`src/rtl/and2_chain_edge_monitor.sv`:
```
// Edge-count monitor for the And2-chain result: synchronises I, counts edges per
// WINDOW-cycle window, publishes counts on valid/ready. Option: AND2_MON_BOTH_EDGES_EN.
module and2_chain_edge_monitor #(
  parameter int unsigned WINDOW = 16,
  parameter int unsigned CNT_W  = 8
) (
  input  logic             CLK,
  input  logic             ASYNCRESETN,
  input  logic             I,
  input  logic             clear,
  output logic             O_valid,
  input  logic             O_ready,
  output logic [CNT_W-1:0] O_data,
  output logic             overflow
);

  localparam int unsigned      WIN_W    = $clog2(WINDOW);
  localparam logic [WIN_W-1:0] WIN_LAST = WIN_W'(WINDOW - 1);

  logic             s1, s2, s3;
  logic             edge_det;
  logic             win_end;
  logic [WIN_W-1:0] win_cnt;
  logic [CNT_W-1:0] evt_cnt;
  logic [CNT_W-1:0] sum;

  always_ff @(posedge CLK or negedge ASYNCRESETN) begin
    if (!ASYNCRESETN) begin
      s1 <= 1'b0;
      s2 <= 1'b0;
      s3 <= 1'b0;
    end else begin
      s1 <= I;
      s2 <= s1;
      s3 <= s2;
    end
  end

`ifdef AND2_MON_BOTH_EDGES_EN
  assign edge_det = s2 ^ s3;
`else
  assign edge_det = s2 & ~s3;
`endif

  assign win_end = (win_cnt == WIN_LAST);

  // Saturating add: the count sticks at all-ones rather than wrapping.
  always_comb begin
    sum = evt_cnt;
    if (edge_det && (evt_cnt != '1)) sum = evt_cnt + 1'b1;
  end

  always_ff @(posedge CLK or negedge ASYNCRESETN) begin
    if (!ASYNCRESETN) begin
      win_cnt <= '0;
      evt_cnt <= '0;
    end else if (clear) begin
      win_cnt <= '0;
      evt_cnt <= '0;
    end else begin
      win_cnt <= win_end ? '0 : win_cnt + 1'b1;
      evt_cnt <= win_end ? '0 : sum;
    end
  end

  // A window end coinciding with an accept reloads O_data with no bubble.
  always_ff @(posedge CLK or negedge ASYNCRESETN) begin
    if (!ASYNCRESETN) begin
      O_valid  <= 1'b0;
      O_data   <= '0;
      overflow <= 1'b0;
    end else if (clear) begin
      O_valid  <= 1'b0;
      overflow <= 1'b0;
    end else if (win_end) begin
      if (!O_valid || O_ready) begin
        O_data  <= sum;
        O_valid <= 1'b1;
      end else begin
        overflow <= 1'b1;
      end
    end else if (O_valid && O_ready) begin
      O_valid <= 1'b0;
    end
  end

endmodule
```
`config.mk`:
```
export PLATFORM = asap7
export DESIGN_NAME = and2_chain_edge_monitor
export DESIGN_NICKNAME = d
export VERILOG_FILES = /design/src/rtl/and2_chain_edge_monitor.sv
export SDC_FILE = /design/constraint.sdc
export NUM_CORES = 1
export LEC_CHECK = 0
export ABC_CLOCK_PERIOD_IN_PS = 182
export BUFFER_PORTS_ARGS = -buffer_cell BUFx2_ASAP7_75t_R
export CORE_UTILIZATION = 55
export CORNER = BC
export DETAILED_ROUTE_END_ITERATION = 16
export GPL_ROUTABILITY_DRIVEN = 0
export GPL_TIMING_DRIVEN = 1
export PLACE_DENSITY = 0.86
export SYNTH_ARGS = -nofsm -noshare
export SYNTH_HDL_FRONTEND = slang
export SYNTH_SLANG_ARGS = --single-unit
```
`constraint.sdc`:
```
# times in ps, capacitances in fF
create_clock -name CLK -period 182 [get_ports CLK]
set_input_delay 18.2 -clock CLK [delete_from_list [all_inputs] [get_ports CLK]]
set_output_delay 18.2 -clock CLK [all_outputs]
set_load 5 [all_outputs]
```
`asap7_excerpts/config.mk`:
```
# From asap7/config.mk (excerpt)
# A value set with ?= is a default, which the design's own settings replace.
export DONT_USE_CELLS          = *x1p*_ASAP7* *xp*_ASAP7*
export DONT_USE_CELLS          += SDF* ICG*
export IO_PLACER_H             ?= M4
export IO_PLACER_V             ?= M5
export MIN_ROUTING_LAYER       ?= M2
export MIN_CLK_ROUTING_LAYER   ?= M4
export MAX_ROUTING_LAYER       ?= M7
```
`asap7_excerpts/tech.lef`:
```
# From asap7/lef/asap7_tech_1x_201209.lef (excerpt)
LAYER M2
  TYPE ROUTING ;
  DIRECTION HORIZONTAL ;
  WIDTH 0.018 ;
  PITCH 0.045 0.036 ;
END M2
LAYER M3
  TYPE ROUTING ;
  DIRECTION VERTICAL ;
  PITCH 0.036 ;
  WIDTH 0.018 ;
END M3
LAYER M4
  TYPE ROUTING ;
  DIRECTION HORIZONTAL ;
  PITCH 0.048 ;
  WIDTH 0.024 ;
END M4
LAYER M5
  TYPE ROUTING ;
  DIRECTION VERTICAL ;
  PITCH 0.048 ;
  WIDTH 0.024 ;
END M5
LAYER M6
  TYPE ROUTING ;
  DIRECTION HORIZONTAL ;
  PITCH 0.064 ;
  WIDTH 0.032 ;
END M6
LAYER M7
  TYPE ROUTING ;
  DIRECTION VERTICAL ;
  PITCH 0.064 ;
  WIDTH 0.032 ;
  TYPE ROUTING ;
  DIRECTION VERTICAL ;
END M7
# From asap7/lef/asap7sc7p5t_28_R_1x_220121a.lef (excerpt)
SITE asap7sc7p5t
  CLASS CORE ;
  SIZE 0.054 BY 0.270 ;
END asap7sc7p5t
```
`asap7_excerpts/setRC.tcl`:
```
# From asap7/setRC.tcl (excerpt)
# kohm/um and fF/um, for estimates until the routed wires are extracted.
set_layer_rc -layer M2 -resistance 4.62311E-02 -capacitance 1.84542E-01
set_layer_rc -layer M3 -resistance 3.63251E-02 -capacitance 1.53955E-01
set_layer_rc -layer M4 -resistance 2.03083E-02 -capacitance 1.89434E-01
set_layer_rc -layer M5 -resistance 1.93005E-02 -capacitance 1.71593E-01
set_layer_rc -layer M6 -resistance 1.18619E-02 -capacitance 1.76146E-01
set_layer_rc -layer M7 -resistance 1.25311E-02 -capacitance 1.47030E-01
set_wire_rc -signal -resistance 3.23151E-02 -capacitance 1.73323E-01
set_wire_rc -clock -resistance 5.13971E-02 -capacitance 1.44549E-01
```
`asap7_excerpts/cells.lib`:
```
/* Parts of the Liberty data used for synthesis and timing (excerpt, values as in the source).
   Cells: for some kinds of gate, the type with the most instances after synthesis of the first run.
   Some cells of the worst setup path after synthesis of the first run are included. Some of that
   path's arcs have their delay table, with only the index points near the path's slews and loads.
   Where several tables fit an arc's edges, the slowest sets its delay; tables that set no delay on
   this path are left out. All files have the units and conditions of the first. Other cells,
   attributes and tables are omitted. */
/* asap7/lib/NLDM/asap7sc7p5t_AO_RVT_FF_nldm_211120.lib.gz */
library (asap7sc7p5t_AO_RVT_FF_nldm_211120) {
  delay_model : table_lookup;
  capacitive_load_unit (1,ff);
  leakage_power_unit : "1pW";
  time_unit : "1ps";
  voltage_unit : "1V";
  nom_temperature : 0;
  nom_voltage : 0.77;
  operating_conditions (PVT_0P77V_0C) {
    process : 1;
    temperature : 0;
    voltage : 0.77;
  }
  lu_table_template (delay_template_7x7_x1) {
    variable_1 : input_net_transition;
    variable_2 : total_output_net_capacitance;
  }
  cell (AO21x1_ASAP7_75t_R) {
    area : 0.08748;
    pin (Y) {
      direction : output;
      function : "(A1 * A2) + (B)";
      max_capacitance : 46.08;
      timing () {
        related_pin : "B";
        timing_sense : positive_unate;
        timing_type : combinational;
        when : "(!A1 * A2)";
        cell_fall (delay_template_7x7_x1) {
          index_1 ("20, 40, 80");
          index_2 ("0.72, 1.44, 2.88");
          values ( \
            "18.1893, 20.3957, 24.1997", \
            "21.4145, 23.7052, 27.5874", \
            "26.231, 28.6314, 32.6428" \
          );
        }
      }
    }
    pin (A1) {
      direction : input;
      capacitance : 0.620008;
    }
    pin (A2) {
      direction : input;
      capacitance : 0.634173;
    }
    pin (B) {
      direction : input;
      capacitance : 0.634463;
    }
  }
}
/* asap7/lib/NLDM/asap7sc7p5t_INVBUF_RVT_FF_nldm_220122.lib.gz */
library (asap7sc7p5t_INVBUF_RVT_FF_nldm_211120) {
  cell (INVx1_ASAP7_75t_R) {
    area : 0.04374;
    leakage_power () {
      value : 32.6162;
    }
    pin (Y) {
      direction : output;
      function : "!A";
      max_capacitance : 46.08;
    }
    pin (A) {
      direction : input;
      capacitance : 0.683716;
    }
  }
}
/* asap7/lib/NLDM/asap7sc7p5t_OA_RVT_FF_nldm_211120.lib.gz */
library (asap7sc7p5t_OA_RVT_FF_nldm_211120) {
  lu_table_template (delay_template_7x7_x1) {
    variable_1 : input_net_transition;
    variable_2 : total_output_net_capacitance;
  }
  cell (OAI21x1_ASAP7_75t_R) {
    area : 0.11664;
    leakage_power () {
      value : 91.5746;
    }
    pin (Y) {
      direction : output;
      function : "(!A1 * !A2) + (!B)";
      max_capacitance : 46.08;
    }
    pin (A1) {
      direction : input;
      capacitance : 1.23921;
    }
    pin (A2) {
      direction : input;
      capacitance : 1.07892;
    }
    pin (B) {
      direction : input;
      capacitance : 1.37889;
    }
  }
  cell (OAI22x1_ASAP7_75t_R) {
    area : 0.1458;
    pin (Y) {
      direction : output;
      function : "(!A1 * !A2) + (!B1 * !B2)";
      max_capacitance : 46.08;
      timing () {
        related_pin : "B1";
        timing_sense : negative_unate;
        timing_type : combinational;
        when : "(A1 * A2 * !B2)";
        cell_rise (delay_template_7x7_x1) {
          index_1 ("5, 10");
          index_2 ("0.72, 1.44, 2.88");
          values ( \
            "9.0792, 10.9483, 14.6566", \
            "10.254, 12.1332, 15.8606" \
          );
        }
      }
    }
    pin (A1) {
      direction : input;
      capacitance : 1.19764;
    }
    pin (A2) {
      direction : input;
      capacitance : 1.33519;
    }
    pin (B1) {
      direction : input;
      capacitance : 1.10439;
    }
    pin (B2) {
      direction : input;
      capacitance : 1.24926;
    }
  }
}
/* asap7/lib/NLDM/asap7sc7p5t_SIMPLE_RVT_FF_nldm_211120.lib.gz */
library (asap7sc7p5t_SIMPLE_RVT_FF_nldm_250407) {
  lu_table_template (delay_template_7x7) {
    variable_1 : input_net_transition;
    variable_2 : total_output_net_capacitance;
  }
  cell (OR4x2_ASAP7_75t_R) {
    area : 0.11664;
    pin (Y) {
      direction : output;
      function : "(A) + (B) + (C) + (D)";
      max_capacitance : 92.16;
      timing () {
        related_pin : "B";
        timing_sense : positive_unate;
        timing_type : combinational;
        cell_fall (delay_template_7x7) {
          index_1 ("10, 20, 40");
          index_2 ("1.44, 2.88, 5.76, 11.52");
          values ( \
            "30.8259, 34.1029, 39.3493, 47.9398", \
            "32.9434, 36.2135, 41.4584, 50.0531", \
            "37.3771, 40.6596, 45.8911, 54.5205" \
          );
        }
      }
    }
    pin (A) {
      direction : input;
      capacitance : 0.656953;
    }
    pin (B) {
      direction : input;
      capacitance : 0.61397;
    }
    pin (C) {
      direction : input;
      capacitance : 0.611683;
    }
    pin (D) {
      direction : input;
      capacitance : 0.629715;
    }
  }
}
/* asap7/lib/NLDM/asap7sc7p5t_SEQ_RVT_FF_nldm_220123.lib */
library (asap7sc7p5t_SEQ_RVT_FF_nldm_220123) {
  lu_table_template (delay_template_7x7) {
    variable_1 : input_net_transition;
    variable_2 : total_output_net_capacitance;
  }
  cell (DFFASRHQNx1_ASAP7_75t_R) {
    area : 0.37908;
    leakage_power () {
      value : 190.671;
    }
    pin (QN) {
      direction : output;
      function : "IQN";
      max_capacitance : 46.08;
      timing () {
        related_pin : "CLK";
        timing_sense : non_unate;
        timing_type : rising_edge;
        cell_fall (delay_template_7x7) {
          index_1 ("5, 10");
          index_2 ("2.88, 5.76");
          values ( \
            "46.7566, 56.3899", \
            "48.2945, 57.9249" \
          );
        }
      }
    }
    pin (CLK) {
      direction : input;
      capacitance : 0.503152;
    }
    pin (D) {
      direction : input;
      capacitance : 0.623429;
    }
    pin (RESETN) {
      direction : input;
      capacitance : 0.802909;
    }
    pin (SETN) {
      direction : input;
      capacitance : 1.16446;
    }
    ff (IQN,IQNN) {
      clear : "!SETN";
      clocked_on : "CLK";
      next_state : "!D";
      preset : "!RESETN";
    }
  }
}
```
* Cells and area after synthesis of the first run, for the excerpt's cell types
Instances and area:
- DFFASRHQNx1 | number 25, area of all instances 9.477 µm²
- INVx1 | number 16, area of all instances 0.700 µm²
- OAI21x1 | number 7, area of all instances 0.816 µm²
- AO21x1 | number 2, area of all instances 0.175 µm²
- OAI22x1 | number 1, area of all instances 0.146 µm²
- OR4x2 | number 1, area of all instances 0.117 µm²
- types not in the excerpt (23) | number 55, area of all instances 5.905 µm²
- all cells | number 107, area of all instances 17.336 µm²

* Cell delays on the worst setup path before layout of the first run
OpenSTA, ideal clock, no wires.
Start of the path: kind register -> register, clock arrival at the launching flip-flop 0.0 ps
Arc by arc:
- DFFASRHQNx1 | pins CLK -> QN, edge in and out rise -> fall, input slew 0.0 ps, load 3.94 fF, cell delay 48.8 ps, arrival at the output 48.8 ps
- OR4x2 | pins B -> Y, edge in and out fall -> fall, input slew 31.8 ps, load 4.46 fF, cell delay 41.7 ps, arrival at the output 90.5 ps
- OR3x2 | pins B -> Y, edge in and out fall -> fall, input slew 20.2 ps, load 5.80 fF, cell delay 34.9 ps, arrival at the output 125.4 ps
- AO21x1 | pins B -> Y, edge in and out fall -> fall, input slew 21.1 ps, load 1.10 fF, cell delay 19.6 ps, arrival at the output 145.0 ps
- OAI22x1 | pins B1 -> Y, edge in and out fall -> rise, input slew 9.4 ps, load 0.62 fF, cell delay 9.9 ps, arrival at the output 154.8 ps
At the end point: arrival time 154.8 ps, data required time 166.2 ps, slack 11.4 ps

==> reports/summary.md, run 1 <==
## Run status
• **run status** completed

## Logic synthesis
• **cell taking the most area after synthesis** DFFASRHQNx1
• **area of the mapped netlist** 17.34 um2
• **Yosys warning count** 1
• **most used flip-flop cell after synthesis** DFFASRHQNx1
• **list of most frequent post-synthesis cells** DFFASRHQNx1 (25), INVx1 (16), AND2x2 (7), OAI21x1 (7), OR3x1 (6)
• **synthesized area per cell** 0.1620 um2
• **number of synthesized register bits** 25
• **share of flip-flops with an asynchronous set or reset after synthesis** 100.0%
• **sequential fraction of the synthesis area** 54.67%
• **post-synth top area share** 54.67%
• **most used standard cell by instance count after synthesis** DFFASRHQNx1
• **Synth Instances** 107
• **cells taking the most area after synthesis** DFFASRHQNx1 (55%), OAI21x1 (4.7%), AO31x2 (4.0%)
• **Synth cell types** 29

## Place
• **quantity of I/O buffers inserted on ports** 14
• **placed wire-length estimate** 211 um
• **DP Worst Slack** 13.22 ps
• **area of placed instances** 21.11 um2

## Power and ir drop
• **reported leakage power** 0.01057 uW
• **fraction of power spent switching nets** 30.13%
• **switching pwr** 89.42 uW
• **cell internal pwr** 207.4 uW
• **power share of the clock group** 41.8%
• **share of power burned in combinational logic** 12.0%
• **Pwr Density** 13360 nW/um2
• **worst IR drop on VDD** 9.483 mV
• **sequential cell fraction of total power** 46.2%

## Clock network
• **number of H-tree levels** 1
• **maximum root-to-sink buffer count** 2
• **Post-CTS Resized** 0
• **buffer count from post-CTS setup fixing** 0
• **post-CTS clock slew at the launch and capture registers of the worst setup and hold paths** 32 ps
• **clock sink count** 25
• **clock latency at the later pin of the worst-skew pair** 37 ps
• **root cell of the clock tree** BUFx2
• **Hold Buf Count CTS** 7
• **clock buffers created by TritonCTS** 3
• **clock tree from TritonCTS** built

## Worst setup path
• **arrival time reported for the critical path endpoint** 196 ps
• **maximum fanout count along the critical path** 9
• **CP required** 206 ps
• **worst setup path class** reg2reg
• **crit path capture type** flip-flop
• **CP startpoint kind** flip-flop

## Floorplan
• **initial core utilization** 57.72%
• **vertical die dimension** 7.614 um
• **Core Region** 30.03 um2
• **count of pins on the block boundary** 15
• **number of cell rows** 20
• **die outline area** 57.97 um2
• **die boundary width** 7.614 um

## STA
• **final critical path time including I/O delays and setup** 172.6 ps
• **achievable clock frequency** 5.794 GHz
• **period utilization** 94.84%
• **Final setup viols** 0
• **worst slew pin tran** 78.12 ps
• **aggregate negative setup slack** 0 ps
• **relative slew slack** 75.59%
• **skew final** 3.725 ps
• **Worst Setup Slack, final** 9.399 ps
• **Final Max Slew Viols** 0
• **setup repair after global routing missed its margin** false
• **final hold violation count** 0

## Drt
• **Total Routed Length** 297 um
• **Vias per Instance** 5.853
• **detailed-route via count** 1194
• **first-pass iteration count of the detailed router** 2
• **DRC** 0
• **antenna-violating nets left** 0
• **initial detailed-routing violation count** 13
• **routed len/inst** 1.456 um

## Final layout
• **Layout fillers** 148
• **post-route cell area** 22.22 um2
• **ant diodes** 0
• **ratio of cells with drive above 1 in the final layout** 37.20%
• **area added between synthesis and finish** 28.17%
• **Final #Nets** 170

## Global routing
• **pin count of the biggest net entering global routing** 26
• **global route overflow** 0
• **overall track demand over capacity in global routing** 6.547%
• **wire length of the first global-routing pass** 500 um
• **number of global-route vias before repair** 1169

## Job
• **total of max-cap violations** 0

## Hold path
• **type of the tightest min-delay check** in2reg

through the flow:
stage	utilization (%)	power [uW]	hold WS (ps)	instances
final	73.98	296.8	1.808	204
after floorplan	-	160.8	1.297	131
after global routing	73.98	305.5	0.1600	204
after CTS	73.50	295.7	0.6786	202
after global placement	70.29	172.5	19.31	191
after detailed placement	70.29	173.0	19.42	191
per-layer routing:
metal	global-route usage (%)	vias up	wire, um
M1	-	455	-
M2	12.91	677	109
M3	14.56	49	158
M4	1.908	13	17
M5	2.525	0	11
M6	0	0	0
M7	0	-	0
area by class of cell:
cell class / instances / area [um2] / area share, %
flip-flops and latches: 25 / 9.477 / 42.65
inverters: 16 / 0.6998 / 3.150
repair buffers: 31 / 2.377 / 10.70
clock buffers: 4 / 0.4520 / 2.034
multi-input cells: 63 / 6.955 / 31.30
tie cells: 25 / 1.094 / 4.921
well taps: 40 / 1.166 / 5.249
power groups by stage:
stage | Combinational, uW | Sequential, uW | Clock, uW
2_1_floorplan | 19.3 | 141 | 0
3_3_place_gp | 31.3 | 141 | 0
3_5_place_dp | 31.6 | 141 | 0
4_1_cts | 34.5 | 137 | 124
5_1_grt | 37.4 | 138 | 131
6_report | 35.6 | 137 | 124
worst max-delay path: stages (launching register included):
cell and delay (ps):
DFFASRHQNx1 56, OR4x1 32, NOR2x1 11, BUFx3 21, OR2x2 20, AND3x1 18
sequential cells by signal (all words and copies together) (netlist names):
register and flops:
evt_cnt 8, overflow 1, s2 1, O_valid 1, s1 1, s3 1, O_data 8, win_cnt 4
logic make-up after synthesis:
group / synth area share (%)
other: 0.2523
AND/OR/NAND/NOR: 20.27
flip-flops: 54.67
AO/OA/AOI/OAI: 18.92
XOR/XNOR: 0.9251
buffers and inverters: 4.962
worst paths after layout:
check,from,endpoint,slack [ps],depth (start not counted)
worst max-delay path,evt_cnt[0],evt_cnt[3],9,5
worst min-delay path,I,s1,2,3
worst max register to register,evt_cnt[0],evt_cnt[3],9,5
worst min register to register,s1,s2,32,1
max in group asynchronous,ASYNCRESETN,O_valid,151,3
min in group asynchronous,ASYNCRESETN,evt_cnt[5],10,3
placed cells by master (no fill, tap or decap), drive strengths merged:
cell type	instances
AND2	7
AND3	5
AO21	2
AO22	2
AO31	3
AOI21	1
AOI211	1
BUF	35
DFFASRHQN	25
INV	16
NAND2	3
NOR2	4
NOR3	1
OA21	4
OA211	4
OAI21	7
OAI22	1
OR2	2
OR3	8
OR4	6
OR5	1
TIEHI	25
XOR2	1
Note: power is estimated with default switching activity, not from simulation.
==> inputs of run 2 (changes only) <==
--- a/config.mk
+++ b/config.mk
@@ -12,7 +12,7 @@
 export DETAILED_ROUTE_END_ITERATION = 16
 export GPL_ROUTABILITY_DRIVEN = 0
 export GPL_TIMING_DRIVEN = 1
-export PLACE_DENSITY = 0.86
+export PLACE_DENSITY = 0.83
 export SYNTH_ARGS = -nofsm -noshare
 export SYNTH_HDL_FRONTEND = slang
 export SYNTH_SLANG_ARGS = --single-unit
==> reports/summary.md, run 2 (synthesis results as in run 1) <==
## STA
• **final hold violation count** 0, unchanged
• **skew final** 3.334 ps, was 3.725 ps
• **WHS** 1.892 ps, was 1.808 ps
• **relative slew slack** 74.99%, was 75.59%
• **Final Max Slew Viols** 0, unchanged
• **final critical path time including I/O delays and setup** 174.4 ps, was 172.6 ps
• **Final setup viols** 0, unchanged
• **period utilization** 95.83%, was 94.84%
• **achievable clock frequency** 5.734 GHz, was 5.794 GHz
• **worst slew pin tran** 80.04 ps, was 78.12 ps
• **aggregate negative setup slack** 0 ps, unchanged
• **setup repair after global routing missed its margin** false, unchanged

## Global routing
• **busiest metal layer after global routing** M2, was M3
• **overall track demand over capacity in global routing** 6.726%, was 6.547%
• **wire length of the first global-routing pass** 521 um, was 500 um
• **number of global-route vias before repair** 1179, was 1169
• **global route overflow** 0, unchanged
• **Global Route M3 Usage** 14.46%, was 14.56%
• **M2 global-route usage** 14.81%, was 12.91%
• **M4 Track Usage GR** 2.049%, was 1.908%
• **pin count of the biggest net entering global routing** 26, unchanged

## Run status
• **run status** completed, unchanged

## Floorplan
• **die boundary width** 7.614 um, unchanged
• **number of cell rows** 20, unchanged
• **count of pins on the block boundary** 15, unchanged
• **initial core utilization** 57.72%, unchanged
• **vertical die dimension** 7.614 um, unchanged
• **die outline area** 57.97 um2, unchanged
• **Core Region** 30.03 um2, unchanged

## Clock network
• **root cell of the clock tree** BUFx2, unchanged
• **post-CTS clock slew at the launch and capture registers of the worst setup and hold paths** 31 ps, was 32 ps
• **clock tree from TritonCTS** built, unchanged
• **clock sink count** 25, unchanged
• **maximum root-to-sink buffer count** 2, unchanged
• **clock buffers created by TritonCTS** 3, unchanged
• **buffer count from post-CTS setup fixing** 0, unchanged
• **clock latency at the later pin of the worst-skew pair** 36 ps, was 37 ps
• **number of H-tree levels** 1, unchanged

## Final layout
• **ratio of cells with drive above 1 in the final layout** 38.18%, was 37.20%
• **Layout fillers** 137, was 148
• **top library cells by usage in the layout, fill and taps aside** DFFASRHQNx1 (25), TIEHIx1 (25), BUFx2 (25), was BUFx2 (26), DFFASRHQNx1 (25), TIEHIx1 (25)
• **biggest regs** O_data: 8 flops, evt_cnt: 8 flops, win_cnt: 4 flops, unchanged
• **register area** 9.477 um2, unchanged
• **area of combinational cells with multiple inputs** 7.013 um2, was 6.955 um2
• **Final #Nets** 171, was 170
• **ant diodes** 0, unchanged
• **area added between synthesis and finish** 29.10%, was 28.17%

## Drt
• **DRC** 0, unchanged
• **Vias per Instance** 5.917, was 5.853
• **detailed-route via count** 1213, was 1194
• **first-pass iteration count of the detailed router** 2, unchanged
• **Total Routed Length** 289 um, was 297 um
• **routed len/inst** 1.410 um, was 1.456 um
• **antenna-violating nets left** 0, unchanged
• **initial detailed-routing violation count** 77, was 13

## Power and ir drop
• **reported leakage power** 0.01086 uW, was 0.01057 uW
• **switching pwr** 87.16 uW, was 89.42 uW
• **Pwr Density** 13170 nW/um2, was 13360 nW/um2
• **worst IR drop on VDD** 9.278 mV, was 9.483 mV
• **share of power burned in combinational logic** 12.4%, was 12.0%
• **power share of the clock group** 41.2%, was 41.8%
• **cell internal pwr** 207.5 uW, was 207.4 uW
• **fraction of power spent switching nets** 29.57%, was 30.13%
• **sequential cell fraction of total power** 46.4%, was 46.2%

## Worst setup path
• **arrival time reported for the critical path endpoint** 198 ps, was 196 ps
• **CP required** 206 ps, about the same
• **crit path capture type** flip-flop, unchanged
• **CP startpoint kind** flip-flop, unchanged
• **maximum fanout count along the critical path** 4, was 9
• **worst setup path class** reg2reg, unchanged

## Hold path
• **type of the tightest min-delay check** in2reg, unchanged

## Job
• **total of max-cap violations** 0, unchanged

## Place
• **quantity of I/O buffers inserted on ports** 14, unchanged
• **placed wire-length estimate** 215.9 um, was 211 um

==> run 2: cell types whose count changed in the layout (fill, tap and decap cells not counted), sizes merged <==
cell / previous run / this run
BUF: 35 / 36
==> run 2: power by group through the flow <==
stage / sequential [uW] / combinational (uW) / clock, uW
global placement: 141 / 32.3 / 0
global route: 137 / 38.4 / 130
CTS: 137 / 35.9 / 124
detailed placement: 141 / 33.1 / 0
floorplan: 141 / 19.3 / 0
finish: 137 / 36.6 / 121
==> run 2: worst max-delay path, cell delays in order, from the launching register on <==
cell         delay (ps)
DFFASRHQNx1          49
BUFx3                20
OR3x1                21
OR4x1                35
OAI21x1              17
AND3x1               19
==> run 2: final timing paths <==
check,startpoint,endpoint,slack (ps),depth (start not counted)
setup / recovery,evt_cnt[2],evt_cnt[5],8,5
hold / removal,I,s1,2,3
setup reg to reg,evt_cnt[2],evt_cnt[5],8,5
hold reg to reg,s1,s2,32,1
max in group asynchronous,ASYNCRESETN,evt_cnt[7],151,3
min in group asynchronous,ASYNCRESETN,evt_cnt[3],11,3
==> run 2: area by class of cell <==
type,count,share of cell area (%)
Clock buffer,4,2.020
Tie cell,25,4.886
Tap cell,40,5.212
Sequential cell,25,42.35
Multi-Input combinational cell,63,31.34
Inverter,16,3.127
Timing Repair Buffer,32,11.07
==> run 2: repair_timing <==
action | 4_1_cts | 5_1_grt
resized for setup | 1 | 0
hold buffers | 7 | 1
setup endpoints to repair | 1 | 0
endpoints found under the hold margin | 28 | 5
==> run 2: per-stage QoR <==
stage               cell area, um2  total power [uW]  worst slack [ps]  cells  utilization [%]
floorplan                    18.39             160.8             11.43    131                -
finish                       22.38             294.7             7.590    205            74.51
global placement             21.29             173.3             8.979    193            70.87
global route                 22.38             305.7             3.181    205            74.51
CTS                          22.31             296.6             8.832    204            74.27
detailed placement           21.29             174.1             5.067    193            70.87
==> run 2: metal layers <==
metal,vias up,wire length [um]
M7,-,0
M6,0,0
M5,0,7
M4,10,18
M3,56,158
M2,690,104
M1,457,-
==> inputs of run 3 (changes only) <==
--- a/config.mk
+++ b/config.mk
@@ -13,6 +13,9 @@
 export GPL_ROUTABILITY_DRIVEN = 0
 export GPL_TIMING_DRIVEN = 1
 export PLACE_DENSITY = 0.83
+export RECOVER_POWER = 50
+export SKIP_CTS_REPAIR_TIMING = 1
+export SLEW_MARGIN = 0
 export SYNTH_ARGS = -nofsm -noshare
 export SYNTH_HDL_FRONTEND = slang
 export SYNTH_SLANG_ARGS = --single-unit
==> reports/summary.md, run 3 (synthesis results as in run 1) <==
## Clock network
• **maximum root-to-sink buffer count** 2, unchanged
• **clock sink count** 25, unchanged
• **number of H-tree levels** 1, unchanged
• **root cell of the clock tree** BUFx2, unchanged
• **clock latency at the later pin of the worst-skew pair** 36 ps, about the same
• **clock tree from TritonCTS** built, unchanged
• **post-CTS clock slew at the launch and capture registers of the worst setup and hold paths** 31 ps, about the same
• **clock buffers created by TritonCTS** 3, unchanged

## Run status
• **run status** completed, unchanged

## Place
• **quantity of I/O buffers inserted on ports** 14, unchanged
• **number of cells in the design after placement** 193, unchanged
• **placed wire-length estimate** 215.9 um, unchanged
• **DP Worst Slack** 5.067 ps, unchanged

## STA
• **worst slew pin tran** 61.95 ps, was 80.04 ps
• **setup repair after global routing missed its margin** false, unchanged
• **Worst Setup Slack, final** 8.129 ps, was 7.590 ps
• **final hold violation count** 0, unchanged
• **period utilization** 95.53%, was 95.83%
• **skew final** 3.055 ps, was 3.334 ps
• **aggregate negative setup slack** 0 ps, unchanged
• **Final setup viols** 0, unchanged
• **Final Max Slew Viols** 0, unchanged
• **relative slew slack** 80.64%, was 74.99%
• **achievable clock frequency** 5.751 GHz, was 5.734 GHz
• **final critical path time including I/O delays and setup** 173.9 ps, was 174.4 ps

## Floorplan
• **initial core utilization** 57.72%, unchanged
• **count of pins on the block boundary** 15, unchanged
• **die outline area** 57.97 um2, unchanged
• **number of cell rows** 20, unchanged
• **Core Region** 30.03 um2, unchanged
• **die boundary width** 7.614 um, unchanged
• **vertical die dimension** 7.614 um, unchanged

## Worst setup path
• **worst setup path class** reg2reg, unchanged
• **CP cell instances** BUFx3, OR3x1, OR4x1, OAI21x1, AND3x1, unchanged
• **maximum fanout count along the critical path** 4, unchanged
• **CP startpoint kind** flip-flop, unchanged
• **crit path capture type** flip-flop, unchanged
• **arrival time reported for the critical path endpoint** 198 ps, about the same
• **slowest stage cell on the critical path** DFFASRHQNx1, unchanged
• **CP required** 206 ps, about the same
• **Worst path max stage delay** 49 ps, about the same

## Power and ir drop
• **Pwr Density** 13120 nW/um2, was 13170 nW/um2
• **reported leakage power** 0.01097 uW, was 0.01086 uW
• **Design Power** 295.6 uW, was 294.7 uW
• **worst IR drop on VDD** 9.319 mV, was 9.278 mV

## Global routing
• **global route overflow** 0, unchanged
• **pin count of the biggest net entering global routing** 26, unchanged
• **overall track demand over capacity in global routing** 6.540%, was 6.726%
• **number of global-route vias before repair** 1136, was 1179
• **wire length of the first global-routing pass** 505 um, was 521 um

## Drt
• **antenna-violating nets left** 0, unchanged
• **Total Routed Length** 289 um, unchanged
• **routed len/inst** 1.396 um, was 1.410 um
• **Vias per Instance** 5.903, was 5.917
• **first-pass iteration count of the detailed router** 2, unchanged
• **initial detailed-routing violation count** 28, was 77
• **DRC** 0, unchanged
• **detailed-route via count** 1222, was 1213

## Final layout
• **leading cell type in the layout, fill and taps excluded** BUFx2
• **Final #Nets** 173, was 171
• **non-filler instance count after layout** 207, was 205
• **register area** 9.477 um2, unchanged
• **area added between synthesis and finish** 29.94%, was 29.10%
• **ratio of cells with drive above 1 in the final layout** 38.92%, was 38.18%
• **top library cells by usage in the layout, fill and taps aside** BUFx2 (27), DFFASRHQNx1 (25), TIEHIx1 (25), was DFFASRHQNx1 (25), TIEHIx1 (25), BUFx2 (25)
• **Layout fillers** 142, was 137
• **ant diodes** 0, unchanged
• **area of combinational cells with multiple inputs** 7.013 um2, unchanged
• **biggest regs** O_data: 8 flops, evt_cnt: 8 flops, win_cnt: 4 flops, unchanged

## Hold path
• **type of the tightest min-delay check** in2reg, unchanged

## Job
• **total of max-cap violations** 0, unchanged

[run 3: layer usage]
layer	share of wire [%]	vias to the layer above	GRT usage, %	wire, um
M1	-	461	-	-
M2	36	688	14.75	104
M3	54	63	13.59	157
M4	6.9	10	2.049	20
M5	2.1	0	1.587	6
M6	0	0	0	0
M7	0	-	0	0
[run 3: cell type report]
cell class              instances  share of cell area [%]
multi-input cells              63                   31.13
tie cells                      25                   4.854
inverters                      16                   3.107
repair buffers                 34                   11.65
well taps                      40                   5.178
clock buffers                   4                   2.006
flip-flops and latches         25                   42.07
[run 3: path summary, 6_finish.rpt]
kind	startpoint	to	slack, ps	cells past startpoint
min	I	s1	2	3
min reg2reg	s1	s2	32	1
max reg2reg	evt_cnt[2]	evt_cnt[5]	8	5
max	evt_cnt[2]	evt_cnt[5]	8	5
max in group asynchronous	ASYNCRESETN	s2	129	4
min in group asynchronous	ASYNCRESETN	evt_cnt[5]	7	3
[run 3: where the power goes]
group / switching (uW) / leakage [uW] / total, uW / internal [uW]
registers: 4.04 / 0.00263 / 137 / 133
logic: 21.8 / 0.00798 / 37.1 / 15.3
clock network: 61.8 / 0.000359 / 122 / 60.0
[run 3: through the flow]
| step | hold WS (ps) | util [%] | cell area (um2) |
|---|---|---|---|
| 6_report | 1.925 | 75.00 | 22.53 |
| 5_1_grt | 0.2660 | 75.00 | 22.53 |
| 4_1_cts | -22.78 | 72.38 | 21.74 |
| 3_5_place_dp | 19.55 | 70.87 | 21.29 |
| 3_3_place_gp | 19.23 | 70.87 | 21.29 |
| 2_1_floorplan | 1.297 | - | 18.39 |
[run 3: critical path, delay by kind of cell, from the launching register on]
kind,cells,cell delay [ps]
and+or+nand+nor,3,76
DFF,1,49
buffers and inverters,1,20
AOI/OAI and AO/OA,1,17
